==> src/rtl/keypad_scanner.sv <==
// keypad_scanner: front end of the calculator datapath.
// Scans a 4x4 active-low key matrix one row at a time. The result of each
// full frame is debounced, and every accepted press is turned into the
// strobes that the operand/operator sequencer consumes.
// Ports:
//   clk, nRST        clock; asynchronous active-low reset
//   col_n[3:0]       matrix columns (active-low, asynchronous to clk)
//   row_n[3:0]       row drives, one-hot-low
//   keypad_input     last accepted digit, held
//   read_input       one-cycle pulse for each digit press
//   operator_input   held operator code (001 add, 010 sub, 100 mul)
//   equal_input      one-cycle pulse for '='
//   clear            one-cycle pulse for 'C'; also clears digit and operator
module keypad_scanner #(
  parameter int SCAN_DIV     = 1000,
  parameter int DEBOUNCE_CNT = 4
) (
  input  logic       clk,
  input  logic       nRST,
  input  logic [3:0] col_n,
  output logic [3:0] row_n,
  output logic [3:0] keypad_input,
  output logic       read_input,
  output logic [2:0] operator_input,
  output logic       equal_input,
  output logic       clear
);
  localparam int DW = (SCAN_DIV > 1) ? $clog2(SCAN_DIV) : 1;
  localparam logic [DW-1:0] DWELL_LAST = DW'(SCAN_DIV - 1);
  localparam logic [3:0] DB     = 4'(DEBOUNCE_CNT);
  localparam logic [3:0] K_ADD  = 4'd10;
  localparam logic [3:0] K_SUB  = 4'd11;
  localparam logic [3:0] K_MUL  = 4'd12;
  localparam logic [3:0] K_EQ   = 4'd13;
  localparam logic [3:0] K_CLR  = 4'd14;
  localparam logic [3:0] K_NONE = 4'd15;

  typedef enum logic [1:0] {IDLE, CAND, PRESSED, RELEASE} state_t;

  // Internal key codes: digits are their own value, the rest sit at 10..14.
  function automatic logic [3:0] key_code(input logic [1:0] r, input logic [1:0] c);
    case ({r, c})
      4'h0: key_code = 4'd1;   4'h1: key_code = 4'd2;
      4'h2: key_code = 4'd3;   4'h3: key_code = K_ADD;
      4'h4: key_code = 4'd4;   4'h5: key_code = 4'd5;
      4'h6: key_code = 4'd6;   4'h7: key_code = K_SUB;
      4'h8: key_code = 4'd7;   4'h9: key_code = 4'd8;
      4'hA: key_code = 4'd9;   4'hB: key_code = K_MUL;
      4'hC: key_code = K_CLR;  4'hD: key_code = 4'd0;
      4'hE: key_code = K_EQ;
      default: key_code = K_NONE;
    endcase
  endfunction

  logic [3:0]    col_s1, col_s2;
  logic [DW-1:0] dwell;
  logic [1:0]    row_idx;
  logic          sample, frame_end;

  always_ff @(posedge clk or negedge nRST) begin
    if (!nRST) begin
      col_s1  <= 4'hF;
      col_s2  <= 4'hF;
      dwell   <= '0;
      row_idx <= '0;
    end else begin
      col_s1 <= col_n;
      col_s2 <= col_s1;
      if (dwell == DWELL_LAST) begin
        dwell   <= '0;
        row_idx <= row_idx + 2'd1;
      end else begin
        dwell <= dwell + 1'b1;
      end
    end
  end

  assign row_n     = ~(4'b0001 << row_idx);
  assign sample    = (dwell == DWELL_LAST);
  assign frame_end = sample && (row_idx == 2'd3);

  // Keys seen in the current row; the fourth key of row 3 is not a key.
  logic [3:0] row_hits;
  logic [2:0] row_num;
  logic [3:0] row_code;
  always_comb begin
    row_hits = ~col_s2;
    if (row_idx == 2'd3) row_hits[3] = 1'b0;
    row_num  = '0;
    row_code = K_NONE;
    for (int c = 0; c < 4; c++) begin
      if (row_hits[c]) begin
        row_num  = row_num + 3'd1;
        row_code = key_code(row_idx, 2'(c));
      end
    end
  end

  // Frame accumulator: key count saturates at 2 (= MULTI); row 0 starts afresh.
  logic [1:0] acc_num, base_num, frm_num;
  logic [3:0] acc_code, base_code, frm_code;
  logic [2:0] sum;
  logic       frm_none, frm_key;
  always_comb begin
    base_num  = (row_idx == 2'd0) ? 2'd0 : acc_num;
    base_code = acc_code;
    sum       = {1'b0, base_num} + row_num;
    frm_num   = (sum >= 3'd2) ? 2'd2 : sum[1:0];
    frm_code  = (base_num == 2'd0) ? row_code : base_code;
    frm_none  = (frm_num == 2'd0);
    frm_key   = (frm_num == 2'd1);
  end

  always_ff @(posedge clk or negedge nRST) begin
    if (!nRST) begin
      acc_num  <= '0;
      acc_code <= K_NONE;
    end else if (sample) begin
      acc_num  <= frm_num;
      acc_code <= frm_code;
    end
  end

  // Debounce FSM, advanced only on frame end.
  state_t     state, nxt_state;
  logic [3:0] cnt, nxt_cnt, cand, nxt_cand;
  logic       fire;

  always_ff @(posedge clk or negedge nRST) begin
    if (!nRST) begin
      state <= IDLE;
      cnt   <= '0;
      cand  <= K_NONE;
    end else begin
      state <= nxt_state;
      cnt   <= nxt_cnt;
      cand  <= nxt_cand;
    end
  end

  always_comb begin
    nxt_state = state;
    nxt_cnt   = cnt;
    nxt_cand  = cand;
    fire      = 1'b0;
    if (frame_end) begin
      case (state)
        IDLE: if (frm_key) begin
          nxt_cand = frm_code;
          if (DEBOUNCE_CNT == 1) begin
            nxt_state = PRESSED;
            nxt_cnt   = '0;
            fire      = 1'b1;
          end else begin
            nxt_state = CAND;
            nxt_cnt   = 4'd1;
          end
        end
        CAND: if (frm_key && frm_code == cand) begin
          if (cnt + 4'd1 == DB) begin
            nxt_state = PRESSED;
            nxt_cnt   = '0;
            fire      = 1'b1;
          end else begin
            nxt_cnt = cnt + 4'd1;
          end
        end else begin
          nxt_state = IDLE;
          nxt_cnt   = '0;
        end
        PRESSED: if (frm_none) begin
          if (DEBOUNCE_CNT == 1) begin
            nxt_state = IDLE;
            nxt_cnt   = '0;
          end else begin
            nxt_state = RELEASE;
            nxt_cnt   = 4'd1;
          end
        end
        RELEASE: if (frm_none) begin
          if (cnt + 4'd1 == DB) begin
            nxt_state = IDLE;
            nxt_cnt   = '0;
          end else begin
            nxt_cnt = cnt + 4'd1;
          end
        end else begin
          // MULTI counts as a key here: the press is still going on.
          nxt_state = PRESSED;
          nxt_cnt   = '0;
        end
        default: nxt_state = IDLE;
      endcase
    end
  end

  // fire only happens when frm_code is the accepted key, so it names the event.
  always_ff @(posedge clk or negedge nRST) begin
    if (!nRST) begin
      keypad_input   <= '0;
      read_input     <= 1'b0;
      operator_input <= '0;
      equal_input    <= 1'b0;
      clear          <= 1'b0;
    end else begin
      read_input  <= fire && (frm_code <= 4'd9);
      equal_input <= fire && (frm_code == K_EQ);
      clear       <= fire && (frm_code == K_CLR);
      if (fire) begin
        case (frm_code)
          K_ADD: operator_input <= 3'b001;
          K_SUB: operator_input <= 3'b010;
          K_MUL: operator_input <= 3'b100;
          K_EQ:  ;
          K_CLR: begin
            operator_input <= 3'b000;
            keypad_input   <= 4'd0;
          end
          default: keypad_input <= frm_code;
        endcase
      end
    end
  end
endmodule

==> config.mk <==
export PLATFORM = ihp-sg13g2
export DESIGN_NAME = keypad_scanner
export DESIGN_NICKNAME = d
export VERILOG_FILES = /design/src/rtl/keypad_scanner.sv
export SDC_FILE = /design/constraint.sdc
export NUM_CORES = 1
export LEC_CHECK = 0
export BUFFER_PORTS_ARGS = -buffer_cell sg13g2_buf_2
export CORE_MARGIN = 18
export CORE_UTILIZATION = 66
export CTS_BUF_LIST = sg13g2_buf_2 sg13g2_buf_4 sg13g2_buf_8
export CTS_CLUSTER_SIZE = 4
export DETAILED_ROUTE_END_ITERATION = 7
export PLACE_DENSITY = 0.95
export REMOVE_ABC_BUFFERS = 1
export SLEW_MARGIN = 20
export SYNTH_ARGS = -nofsm -noshare
export SYNTH_HDL_FRONTEND = slang
export SYNTH_SLANG_ARGS = --single-unit
==> constraint.sdc <==
create_clock -name clk -period 2.47 [get_ports clk]
set_input_delay 0 -clock clk [delete_from_list [all_inputs] [get_ports clk]]
set_output_delay 0 -clock clk [all_outputs]
set_load 0.02 [all_outputs]
==> summary.md, run 1 <==
| Metric | Value |
|---|---|
| Status | `finished, final reports clean` |
| Final ANT Viol Nets | `0` |
| Core Box Area | `0.00659 mm^2` |
| Area contributors post-synth | `dfrbpq_1 (49%), nor2_1 (4.6%), nand2_1 (4.4%), o21ai_1 (4.3%), a21oi_1 (4.1%)` |
| First-pass iteration count of the detailed router | `4` |
| DR vias | `between 2,000 and 2,500` |
| RSZ-0062 raised after global routing | `false` |
| Sw Share | `between 10 and 15%` |
| Worst-path maximum fanout | `7` |
| Flop pwr share | `~74%` |
| Tap cells | `0` |
| TritonCTS clock tree | `done` |
| Clock Root Buffer | `buf_4` |
| Largest stage delay on the critical path | `about 370 ps` |
| Cell variety after synth | `32` |
| Final worst path period share | `85.1%` |
| Internal power | `about 1.2 mW` |
| Comb pwr share | `under 10%` |
| Family with the most delay on the worst path | `simple AND/OR/NAND/NOR gates` |
| Fillers | `roughly 290` |
| Setup TNS | `0 ps` |
| Top-level I/O count | `20` |
| Post-Route WL | `approximately 7500 um` |
| Post-DP HPWL | `around 5800 um` |
| Die area | `around 0.014 mm^2` |
| First-pass GRT wire length | `~12,000 um` |
| Via/cell ratio | `between 6 and 7` |
| Cell-by-cell listing of the critical path | `buf_1, and2_1, inv_4, o21ai_1, a221oi_1, or4_1, a21oi_1, nand4_1, or2_1, a221oi_1` |
| Mean Syn Cell Area | `15.9 um^2` |
| Max-fanout violation count | `0` |
| Worst path required time | `~2600 ps` |
| Number of H-tree levels | `3` |
| Leak pwr | `127 nW` |
| Die height | `about 120 um` |
| CP Capture Type | `flip-flop` |
| Avg WL per Cell | `22.8 um` |
| Synthesis-to-finish area growth | `7.54%` |
| Largest net degree at the start of global routing | `9` |
| Yosys reg bits | `46` |
| Clock Path Buffers | `2` |
| Share of cells above drive strength 1 | `9.45%` |
| Sum of buffers and inverters on the critical path | `2` |
| Num rows | `21` |
| Max-slew violations | `0` |
| Clock latency on the worst-skew pair | `around 230 ps` |
| Initial core utilization | `a little over two thirds` |
| Crit path arrival time | `2190 ps` |
| RD Place Congestion | `roughly 0.50` |
| Main synth FF type | `dfrbpq_1` |
| Fin nets | `between 300 and 400` |
| Pwr dens | `between 200 and 300 mW/mm^2` |
| Number of buffers created by CTS | `9` |
| Clock power share | `a little over a fifth` |
| Part of the Yosys area used for sequential elements | `between 40% and 50%` |
| Cell taking the most area after synthesis | `dfrbpq_1` |
| Mapped Cells | `290` |
| Total grt overflow | `0` |
| Path type of the worst setup path | `reg2reg` |
| PortBufs | `19` |
| Max-Cap Viols | `0` |
| Area share of the largest cell type after synthesis | `about half` |
| # diodes | `0` |
| Count leader, synth | `dfrbpq_1` |
| Setup violations, final | `0` |
| CP max stage cell | `nand4_1` |
| F_max | `between 0.4 and 0.5 GHz` |
| Worst hold slack | `186 ps` |
| Final min period | `approximately 2100 ps` |
| Die Wd | `around 120 um` |
| Clock Sinks | `46` |
| Startpoint Class | `flip-flop` |
| Synth top cells by count | `dfrbpq_1 (46), nor2_1 (29), nand2_1 (28)` |
| Clock-pin slew on the worst setup and hold paths | `50 ps` |
| CTS resizes | `0` |
| Slew @ Worst Pin | `379 ps` |
| Hold crit path type | `reg2reg` |
| Setup Skew | `between 8 and 9 ps` |
| Mapped cell area | `about 0.0046 mm^2` |
| Peak supply drop | `approximately 2500 uV` |
| Syn. warnings | `1` |
| Antenna violations before repair | `0` |
| GRT Util Overall | `under 10%` |
| DRT iter0 DRCs | `just over 200` |
| P_sw | `roughly 0.20 mW` |
| DR DRC count | `0` |
| Vias in the first global route | `~2,100` |
| Worst path most repeated cell | `a221oi_1` |
| Final Hold Viols | `0` |
| Rel. slew slack | `roughly 85%` |
## state kept, by name, summed over array words and instances, names as in the netlist, 3 cells and up
register and flops:
acc_code 4, operator_input 3, cand 4, col_s1 4
keypad_input 4, dwell 10, cnt 4, col_s2 4
## cell type report
class,count,area [um^2],share of cell area (%)
inverter,20,114,2.30
clock buffer,9,131,2.63
multi-input combinational,210,2080,41.9
sequential,46,2250,45.4
clock inverter,2,10.9,0.219
timing repair buffer,41,377,7.60
## worst paths after layout
path	from	endpoint	slack, ps	cells after the start
max	row_idx[0]	keypad_input[3]	370	10
min	col_s1[2]	col_s2[2]	190	0
max reg2reg	row_idx[0]	keypad_input[3]	370	10
min reg2reg	col_s1[2]	col_s2[2]	190	0
max in group asynchronous	nRST	acc_num[0]	1340	5
min in group asynchronous	nRST	cnt[0]	370	2
## cell usage in the layout, fill, tap and decap left out, types with 3 or more instances in the layout
cell / count
xnor2_1: 12
a21o_1: 8
nor2b_1: 4
xor2_1: 4
nor2_1: 29
nand3_1: 10
nand2_1: 28
and2_1: 8
and3_1: 5
buf_4: 9
buf_2: 19
a22oi_1: 4
buf_1: 17
dlygate4sd3_1: 5
or2_1: 9
a21oi_1: 21
mux2_1: 4
inv_1: 21
and4_1: 3
nand2b_1: 9
nor3_1: 7
a221oi_1: 5
o21ai_1: 22
nand4_1: 8
dfrbpq_1: 46
## metrics by stage
| step | std cells | worst slack [ps] | cell area [um^2] | power [mW] | utilization (%) |
|---|---|---|---|---|---|
| final | 328 | 368 | 4970 | 1.36 | 75.4 |
| after global routing | 328 | 196 | 4970 | 1.40 | 75.4 |
| after CTS | 327 | 436 | 4950 | 1.36 | 75.1 |
| after detailed placement | 312 | 457 | 4740 | 1.07 | 72.0 |
| after global placement | 312 | 574 | 4740 | 1.07 | 72.0 |
| after floorplan | 276 | 441 | 4450 | 1.05 | - |
## per-layer routing
layer	up-vias	track usage, %	wire [um]
Metal1	1107	-	-
Metal5	-	0	13
Metal4	2	0.299	506
Metal3	103	10.7	3030
Metal2	986	21.1	3940
## kinds of logic (layout without fill, tap and decap cells)
group           after synthesis  after routing  share of synthesized area, %
buf+inv                      34             72                          6.17
xor+xnor                     16             16                          5.03
mux                           4              4                          1.57
compound gates               60             60                          13.2
flops                        46             46                          48.8
simple gates                130            130                          25.3
## power by group through the flow
stage | clock network, mW | registers, mW | logic, mW
final | 0.291 | 1.00 | 0.0644
after global routing | 0.329 | 1.00 | 0.0705
after CTS | 0.299 | 1.00 | 0.0621
after detailed placement | 0 | 1.01 | 0.0580
after global placement | 0 | 1.01 | 0.0557
after floorplan | 0 | 1.02 | 0.0333
## timing repair
| item | CTS | global route |
|---|---|---|
| hold buffers | 4 | 1 |
| setup buffers | 0 | 0 |
| endpoints found under the hold margin | 4 | 4 |
Power figures use the tool's default switching activity.
==> run 2: changes to the inputs <==
--- a/config.mk
+++ b/config.mk
@@ -11,6 +11,7 @@
 export CTS_BUF_LIST = sg13g2_buf_2 sg13g2_buf_4 sg13g2_buf_8
 export CTS_CLUSTER_SIZE = 4
 export DETAILED_ROUTE_END_ITERATION = 7
+export GPL_TIMING_DRIVEN = 0
 export PLACE_DENSITY = 0.95
 export REMOVE_ABC_BUFFERS = 1
 export SLEW_MARGIN = 20
==> summary.md, run 2 (synthesized netlist as in run 1, its figures left out) <==
| Metric | Value |
|---|---|
| Hold crit path type | `reg2reg` |
| Setup TNS | `0 ps` |
| Final worst path period share | `between 90% and 100%` |
| Max FFs per register | `10` |
| Total grt overflow | `0` |
| Largest net degree at the start of global routing | `9` |
| Worst path required time | `around 2600 ps` |
| Hold path startpoint | `col_s1[0]` |
| Largest stage delay on the critical path | `390 ps` |
| First-pass iteration count of the detailed router | `4` |
| Setup Skew | `roughly 5.3 ps` |
| F_max | `0.445 GHz` |
| TritonCTS clock tree | `done` |
| Via/cell ratio | `about 6.5` |
| Reg2reg start | `col_s2[2]` |
| Share of cells above drive strength 1 | `a little under a tenth` |
| # diodes | `0` |
| Sum of buffers and inverters on the critical path | `3` |
| Synthesis-to-finish area growth | `8.01%` |
| Number of buffers created by CTS | `9` |
| Family with the most delay on the worst path | `simple AND/OR/NAND/NOR gates` |
| Fillers | `about 280` |
| Max-fanout violation count | `0` |
| Fin nets | `between 300 and 400` |
| Rel. slew slack | `~84%` |
| Initial core utilization | `70.1%` |
| Sequential Area | `approximately 0.0023 mm^2` |
| Max-slew violations | `0` |
| Top-level I/O count | `20` |
| Final Hold Viols | `0` |
| Final min period | `between 2000 and 2500 ps` |
| Hold path depth | `0` |
| Slew @ Worst Pin | `roughly 400 ps` |
| RD Place Congestion | `around 0.47` |
| CP Capture Type | `flip-flop` |
| PortBufs | `19` |
| Cell-by-cell listing of the critical path | `buf_1, and2_1, or4_1, a221oi_1, a21o_1, buf_1, buf_1, xnor2_1, nand4_1, a21oi_1, mux2_1` |
| Die Wd | `roughly 120 um` |
| Pwr dens | `roughly 270 mW/mm^2` |
| Avg WL per Cell | `around 24 um` |
| Max-Cap Viols | `0` |
| Design Power | `1.36 mW` |
| First-pass GRT wire length | `13,400 um` |
| Number of H-tree levels | `3` |
| Hold_buf cts | `5` |
| Worst Reg-to-Reg Cells | `11` |
| Crit path arrival time | `2360 ps` |
| Clock Path Buffers | `2` |
| DRT Metal2 WL | `roughly 4400 um` |
| Worst-path maximum fanout | `8` |
| Clock latency on the worst-skew pair | `230 ps` |
| GRT Util Overall | `around 8.5%` |
| Reg2Reg Setup Slack | `around 220 ps` |
| Clock Sinks | `46` |
| Hold Path Sink | `col_s2[0]` |
| Commonest non-fill, non-tap cell in the layout | `dfrbpq_1` |
| Routed wl Metal3 | `3180 um` |
| Status | `finished, final reports clean` |
| CTS resizes | `0` |
| Post-Route WL | `about 8100 um` |
| Post-DP HPWL | `around 6000 um` |
| Startpoint Class | `flip-flop` |
| Final ANT Viol Nets | `0` |
| Die area | `0.0143 mm^2` |
| Reg2Reg Capture Point | `keypad_input[0]` |
| Commonest cells after routing, fill and taps aside | `dfrbpq_1 (46), nor2_1 (29), nand2_1 (28)` |
| Setup bufs post-CTS | `0` |
| DRT iter0 DRCs | `between 200 and 250` |
| Num rows | `21` |
| Core Box Area | `~0.0066 mm^2` |
| Path type of the worst setup path | `reg2reg` |
| Area occupied by multi-input gates | `around 0.0021 mm^2` |
| Vias in the first global route | `2,124` |
| DR WL Metal4 | `a little under 500 um` |
| Die height | `120 um` |
| RSZ-0062 raised after global routing | `false` |
| Clock-pin slew on the worst setup and hold paths | `roughly 50 ps` |
| CP max stage cell | `nand4_1` |
| Antenna violations before repair | `0` |
| DR DRC count | `0` |
| Setup violations, final | `0` |
| Tap cells | `0` |
| DR vias | `2,150` |
| Peak supply drop | `about 2600 uV` |
| Clock Root Buffer | `buf_4` |
| Worst path most repeated cell | `buf_1` |
| Leak pwr | `between 100 and 150 nW` |
| Reg with most FFs | `dwell` |
run 2: how the worst max path moves through the flow:
stage / startpoint / to / depth (start not counted)
after global placement: dwell[0] / keypad_input[0] / 8
final: col_s2[2] / keypad_input[0] / 11
after CTS: col_s2[2] / keypad_input[0] / 11
after global routing: acc_num[1] / keypad_input[0] / 10
after detailed placement: col_s2[2] / keypad_input[0] / 11
after floorplan: dwell[0] / keypad_input[0] / 8
run 2: cell type report:
class                           instances  area share (%)
Clock buffer                            9            2.62
Clock inverter                          2           0.218
Inverter                               20            2.29
Multi-Input combinational cell        210            41.7
Sequential cell                        46            45.2
Timing Repair Buffer                   44            8.00
run 2: report_power, final:
| group | total [mW] | switching, mW | internal (mW) |
|---|---|---|---|
| Sequential | 1.00 | 0.00287 | 1.00 |
| Clock | 0.293 | 0.157 | 0.136 |
| Combinational | 0.0666 | 0.0429 | 0.0237 |
| Total | 1.36 | 0.202 | 1.16 |
run 2: worst register-to-register path: stages, from the launching register on:
cell	delay (ps)
dfrbpq_1	180
buf_1	160
and2_1	120
or4_1	190
a221oi_1	150
a21o_1	100
buf_1	130
buf_1	180
xnor2_1	170
nand4_1	390
a21oi_1	170
mux2_1	190
run 2: layer usage:
layer   vias to the layer above  global-route usage, %  part of all wire, %
Metal1                     1108                      -                    -
Metal2                      963                   23.5                   55
Metal3                       79                   11.6                   39
Metal4                        0                  0.266                  6.0
Metal5                        -                      0                    0
run 2: stage by stage:
stage / hold WS [ps] / area (um^2) / worst slack, ps / cells / utilization, %
2_1_floorplan: 50.8 / 4450 / 441 / 276 / -
3_3_place_gp: 108 / 4620 / -97.3 / 295 / 70.1
3_5_place_dp: 109 / 4770 / 294 / 315 / 72.3
4_1_cts: 193 / 4990 / 286 / 331 / 75.7
5_1_grt: 195 / 4990 / 84.2 / 331 / 75.7
6_report: 196 / 4990 / 224 / 331 / 75.7
==> run 3: changes to the inputs <==
--- a/config.mk
+++ b/config.mk
@@ -5,9 +5,10 @@
 export SDC_FILE = /design/constraint.sdc
 export NUM_CORES = 1
 export LEC_CHECK = 0
+export ABC_AREA = 1
 export BUFFER_PORTS_ARGS = -buffer_cell sg13g2_buf_2
 export CORE_MARGIN = 18
-export CORE_UTILIZATION = 66
+export CORE_UTILIZATION = 65
 export CTS_BUF_LIST = sg13g2_buf_2 sg13g2_buf_4 sg13g2_buf_8
 export CTS_CLUSTER_SIZE = 4
 export DETAILED_ROUTE_END_ITERATION = 7
==> summary.md, run 3 <==
| Metric | Value |
|---|---|
| Count leader, synth | `nand2_1` |
| Share of cells above drive strength 1 | `between 10% and 20%` |
| First-pass iteration count of the detailed router | `4` |
| Cell taking the most area after synthesis | `dfrbpq_1` |
| DRT iter0 DRCs | `roughly 120` |
| Largest family of logic cells by synthesized area | `simple AND/OR/NAND/NOR gates` |
| Post-synthesis xor/xnor area fraction | `under 10%` |
| Num rows | `21` |
| Clock-pin slew on the worst setup and hold paths | `50 ps` |
| Number of buffers created by CTS | `9` |
| CP Capture Type | `flip-flop` |
| CP max stage cell | `nand3_1` |
| Routed wl Metal3 | `2590 um` |
| Vias in the first global route | `around 1,900` |
| Worst path required time | `2550 ps` |
| Number of H-tree levels | `3` |
| Cell variety after synth | `28` |
| Mux contribution to synthesized area | `less than 1%` |
| Die Wd | `between 100 and 150 um` |
| Peak supply drop | `5980 uV` |
| Total grt overflow | `0` |
| Sum of buffers and inverters on the critical path | `4` |
| Setup TNS | `0 ps` |
| Largest stage delay on the critical path | `280 ps` |
| Status | `finished, final reports clean` |
| First-pass GRT wire length | `about 11,000 um` |
| Die area | `around 0.014 mm^2` |
| Post-Route Utilization | `roughly three quarters` |
| GRT Util Overall | `7.12%` |
| Max FFs per register | `10` |
| Mapped Cells | `between 200 and 300` |
| Antenna violations before repair | `0` |
| Die height | `~120 um` |
| Max-Cap Viols | `0` |
| Mapped cell area | `~0.0042 mm^2` |
| Mean Syn Cell Area | `~15 um^2` |
| Compound-gate portion of the synthesized area | `6.55%` |
| Main synth FF type | `dfrbpq_1` |
| CTS resizes | `0` |
| RSZ-0062 raised after global routing | `false` |
| DR DRC count | `0` |
| Hold_buf cts | `4` |
| Setup Skew | `just over 3 ps` |
| Reg with most FFs | `dwell` |
| Startpoint Class | `flip-flop` |
| Clock Path Buffers | `2` |
| Syn. warnings | `1` |
| Initial core utilization | `about 67%` |
| Area share of the largest cell type after synthesis | `53.2%` |
| Yosys reg bits | `between 40 and 50` |
| Clock latency on the worst-skew pair | `~230 ps` |
| TritonCTS clock tree | `done` |
| Pwr dens | `289 mW/mm^2` |
| Reg2Reg Capture Point | `keypad_input[0]` |
| Post-Route WL | `around 6500 um` |
| Rel. slew slack | `89.0%` |
| PortBufs | `19` |
| Core Box Area | `~0.0064 mm^2` |
| Worst Reg-to-Reg Cells | `13` |
| Family with the most delay on the worst path | `simple AND/OR/NAND/NOR gates` |
| Cell-by-cell listing of the critical path | `nand2_2, nor2b_1, inv_1, nor2_2, nand4_1, nor2b_2, buf_1, inv_2, nor2_1, inv_1, nor2_1, nand3_1, o21ai_1` |
| Commonest cells after routing, fill and taps aside | `nand2_1 (59), dfrbpq_1 (46), inv_1 (39)` |
| Leak pwr | `134 nW` |
| Setup violations, final | `0` |
| Tap cells | `0` |
| # diodes | `0` |
| Clock Root Buffer | `buf_4` |
| Avg WL per Cell | `20.2 um` |
| Final ANT Viol Nets | `0` |
| Crit path arrival time | `slightly above 2000 ps` |
| Post-DP HPWL | `roughly 5000 um` |
| Reg2Reg Setup Slack | `around 520 ps` |
| DR WL Metal4 | `355 um` |
| Commonest non-fill, non-tap cell in the layout | `nand2_1` |
| Part of the Yosys area used for sequential elements | `53.2%` |
| RD Place Congestion | `approximately 0.47` |
| Via/cell ratio | `6.00` |
| Worst-path maximum fanout | `8` |
| Slew @ Worst Pin | `roughly 280 ps` |
| Path type of the worst setup path | `reg2reg` |
| Max-fanout violation count | `0` |
| Area share of and/or/nand/nor cells after synthesis | `30.7%` |
| Setup bufs post-CTS | `0` |
| Area contributors post-synth | `dfrbpq_1 (53%), nand2_1 (10%), nand3_1 (5.8%), inv_1 (4.8%), nor2_1 (4.1%)` |
| Final Hold Viols | `0` |
| DRT Metal2 WL | `between 3000 and 4000 um` |
| DR vias | `between 1,500 and 2,000` |
| Top-level I/O count | `20` |
| Largest net degree at the start of global routing | `9` |
| Reg2reg start | `dwell[0]` |
| Max-slew violations | `0` |
| Synth top cells by count | `nand2_1 (59), dfrbpq_1 (46), inv_1 (37)` |
| Final worst path period share | `78.9%` |
| Fin nets | `about 330` |
| F_max | `just over 0.5 GHz` |
| Final min period | `around 1900 ps` |
| Clock Sinks | `46` |
| Synthesis-to-finish area growth | `9.89%` |
| Hold crit path type | `in2async` |
-- run 3: layer usage --
layer / share of wire, % / global-route usage [%]
Metal2: 55 / 19.4
Metal3: 40 / 9.87
Metal4: 5.4 / 0.594
Metal5: 0 / 0
-- run 3: layout make-up --
type                       instances  area, um^2
clock buffer                       9         131
clock inverter                     2        10.9
fill                             268        1710
inverter                          40         227
multi-input combinational        192        1720
sequential                        46        2250
timing repair buffer              34         318
-- run 3: worst register-to-register path: cells and delay by family (launching register included) --
family	cells	stage delay [ps]
buffers and inverters	4	430
AOI/OAI and AO/OA	1	190
DFF	1	210
and+or+nand+nor	8	980
-- run 3: where the power goes --
part           internal (mW)  switching (mW)  total, mW
combinational         0.0199          0.0349     0.0549
sequential              1.00         0.00312       1.00
clock                  0.136           0.152      0.288
total                   1.16           0.190       1.35
-- run 3: worst max path at each step --
stage | startpoint | endpoint | slack, ps | depth (start not counted)
floorplan | dwell[0] | keypad_input[1] | 910 | 12
global placement | dwell[0] | keypad_input[1] | 640 | 12
global route | dwell[0] | keypad_input[0] | 300 | 13
finish | dwell[0] | keypad_input[0] | 520 | 13
detailed placement | dwell[0] | keypad_input[0] | 570 | 13
CTS | dwell[0] | keypad_input[0] | 530 | 13
-- run 3: cells by family (layout without fill, tap and decap cells) --
kind of cell	Yosys count	count (layout)
AOI/OAI and AO/OA	29	29
buffers and inverters	43	85
DFF	46	46
and+or+nand+nor	154	154
xor gates and xnor gates	7	7
muxes	2	2
-- run 3: through the flow --
stage	power (mW)	hold WS, ps	std cells	setup slack, ps	instance area (um^2)
global route	1.38	47.6	323	299	4660
global placement	1.06	109	297	637	4370
CTS	1.35	57.0	323	534	4660
finish	1.35	55.2	323	522	4660
floorplan	1.04	50.8	278	910	4200
detailed placement	1.06	109	308	571	4450
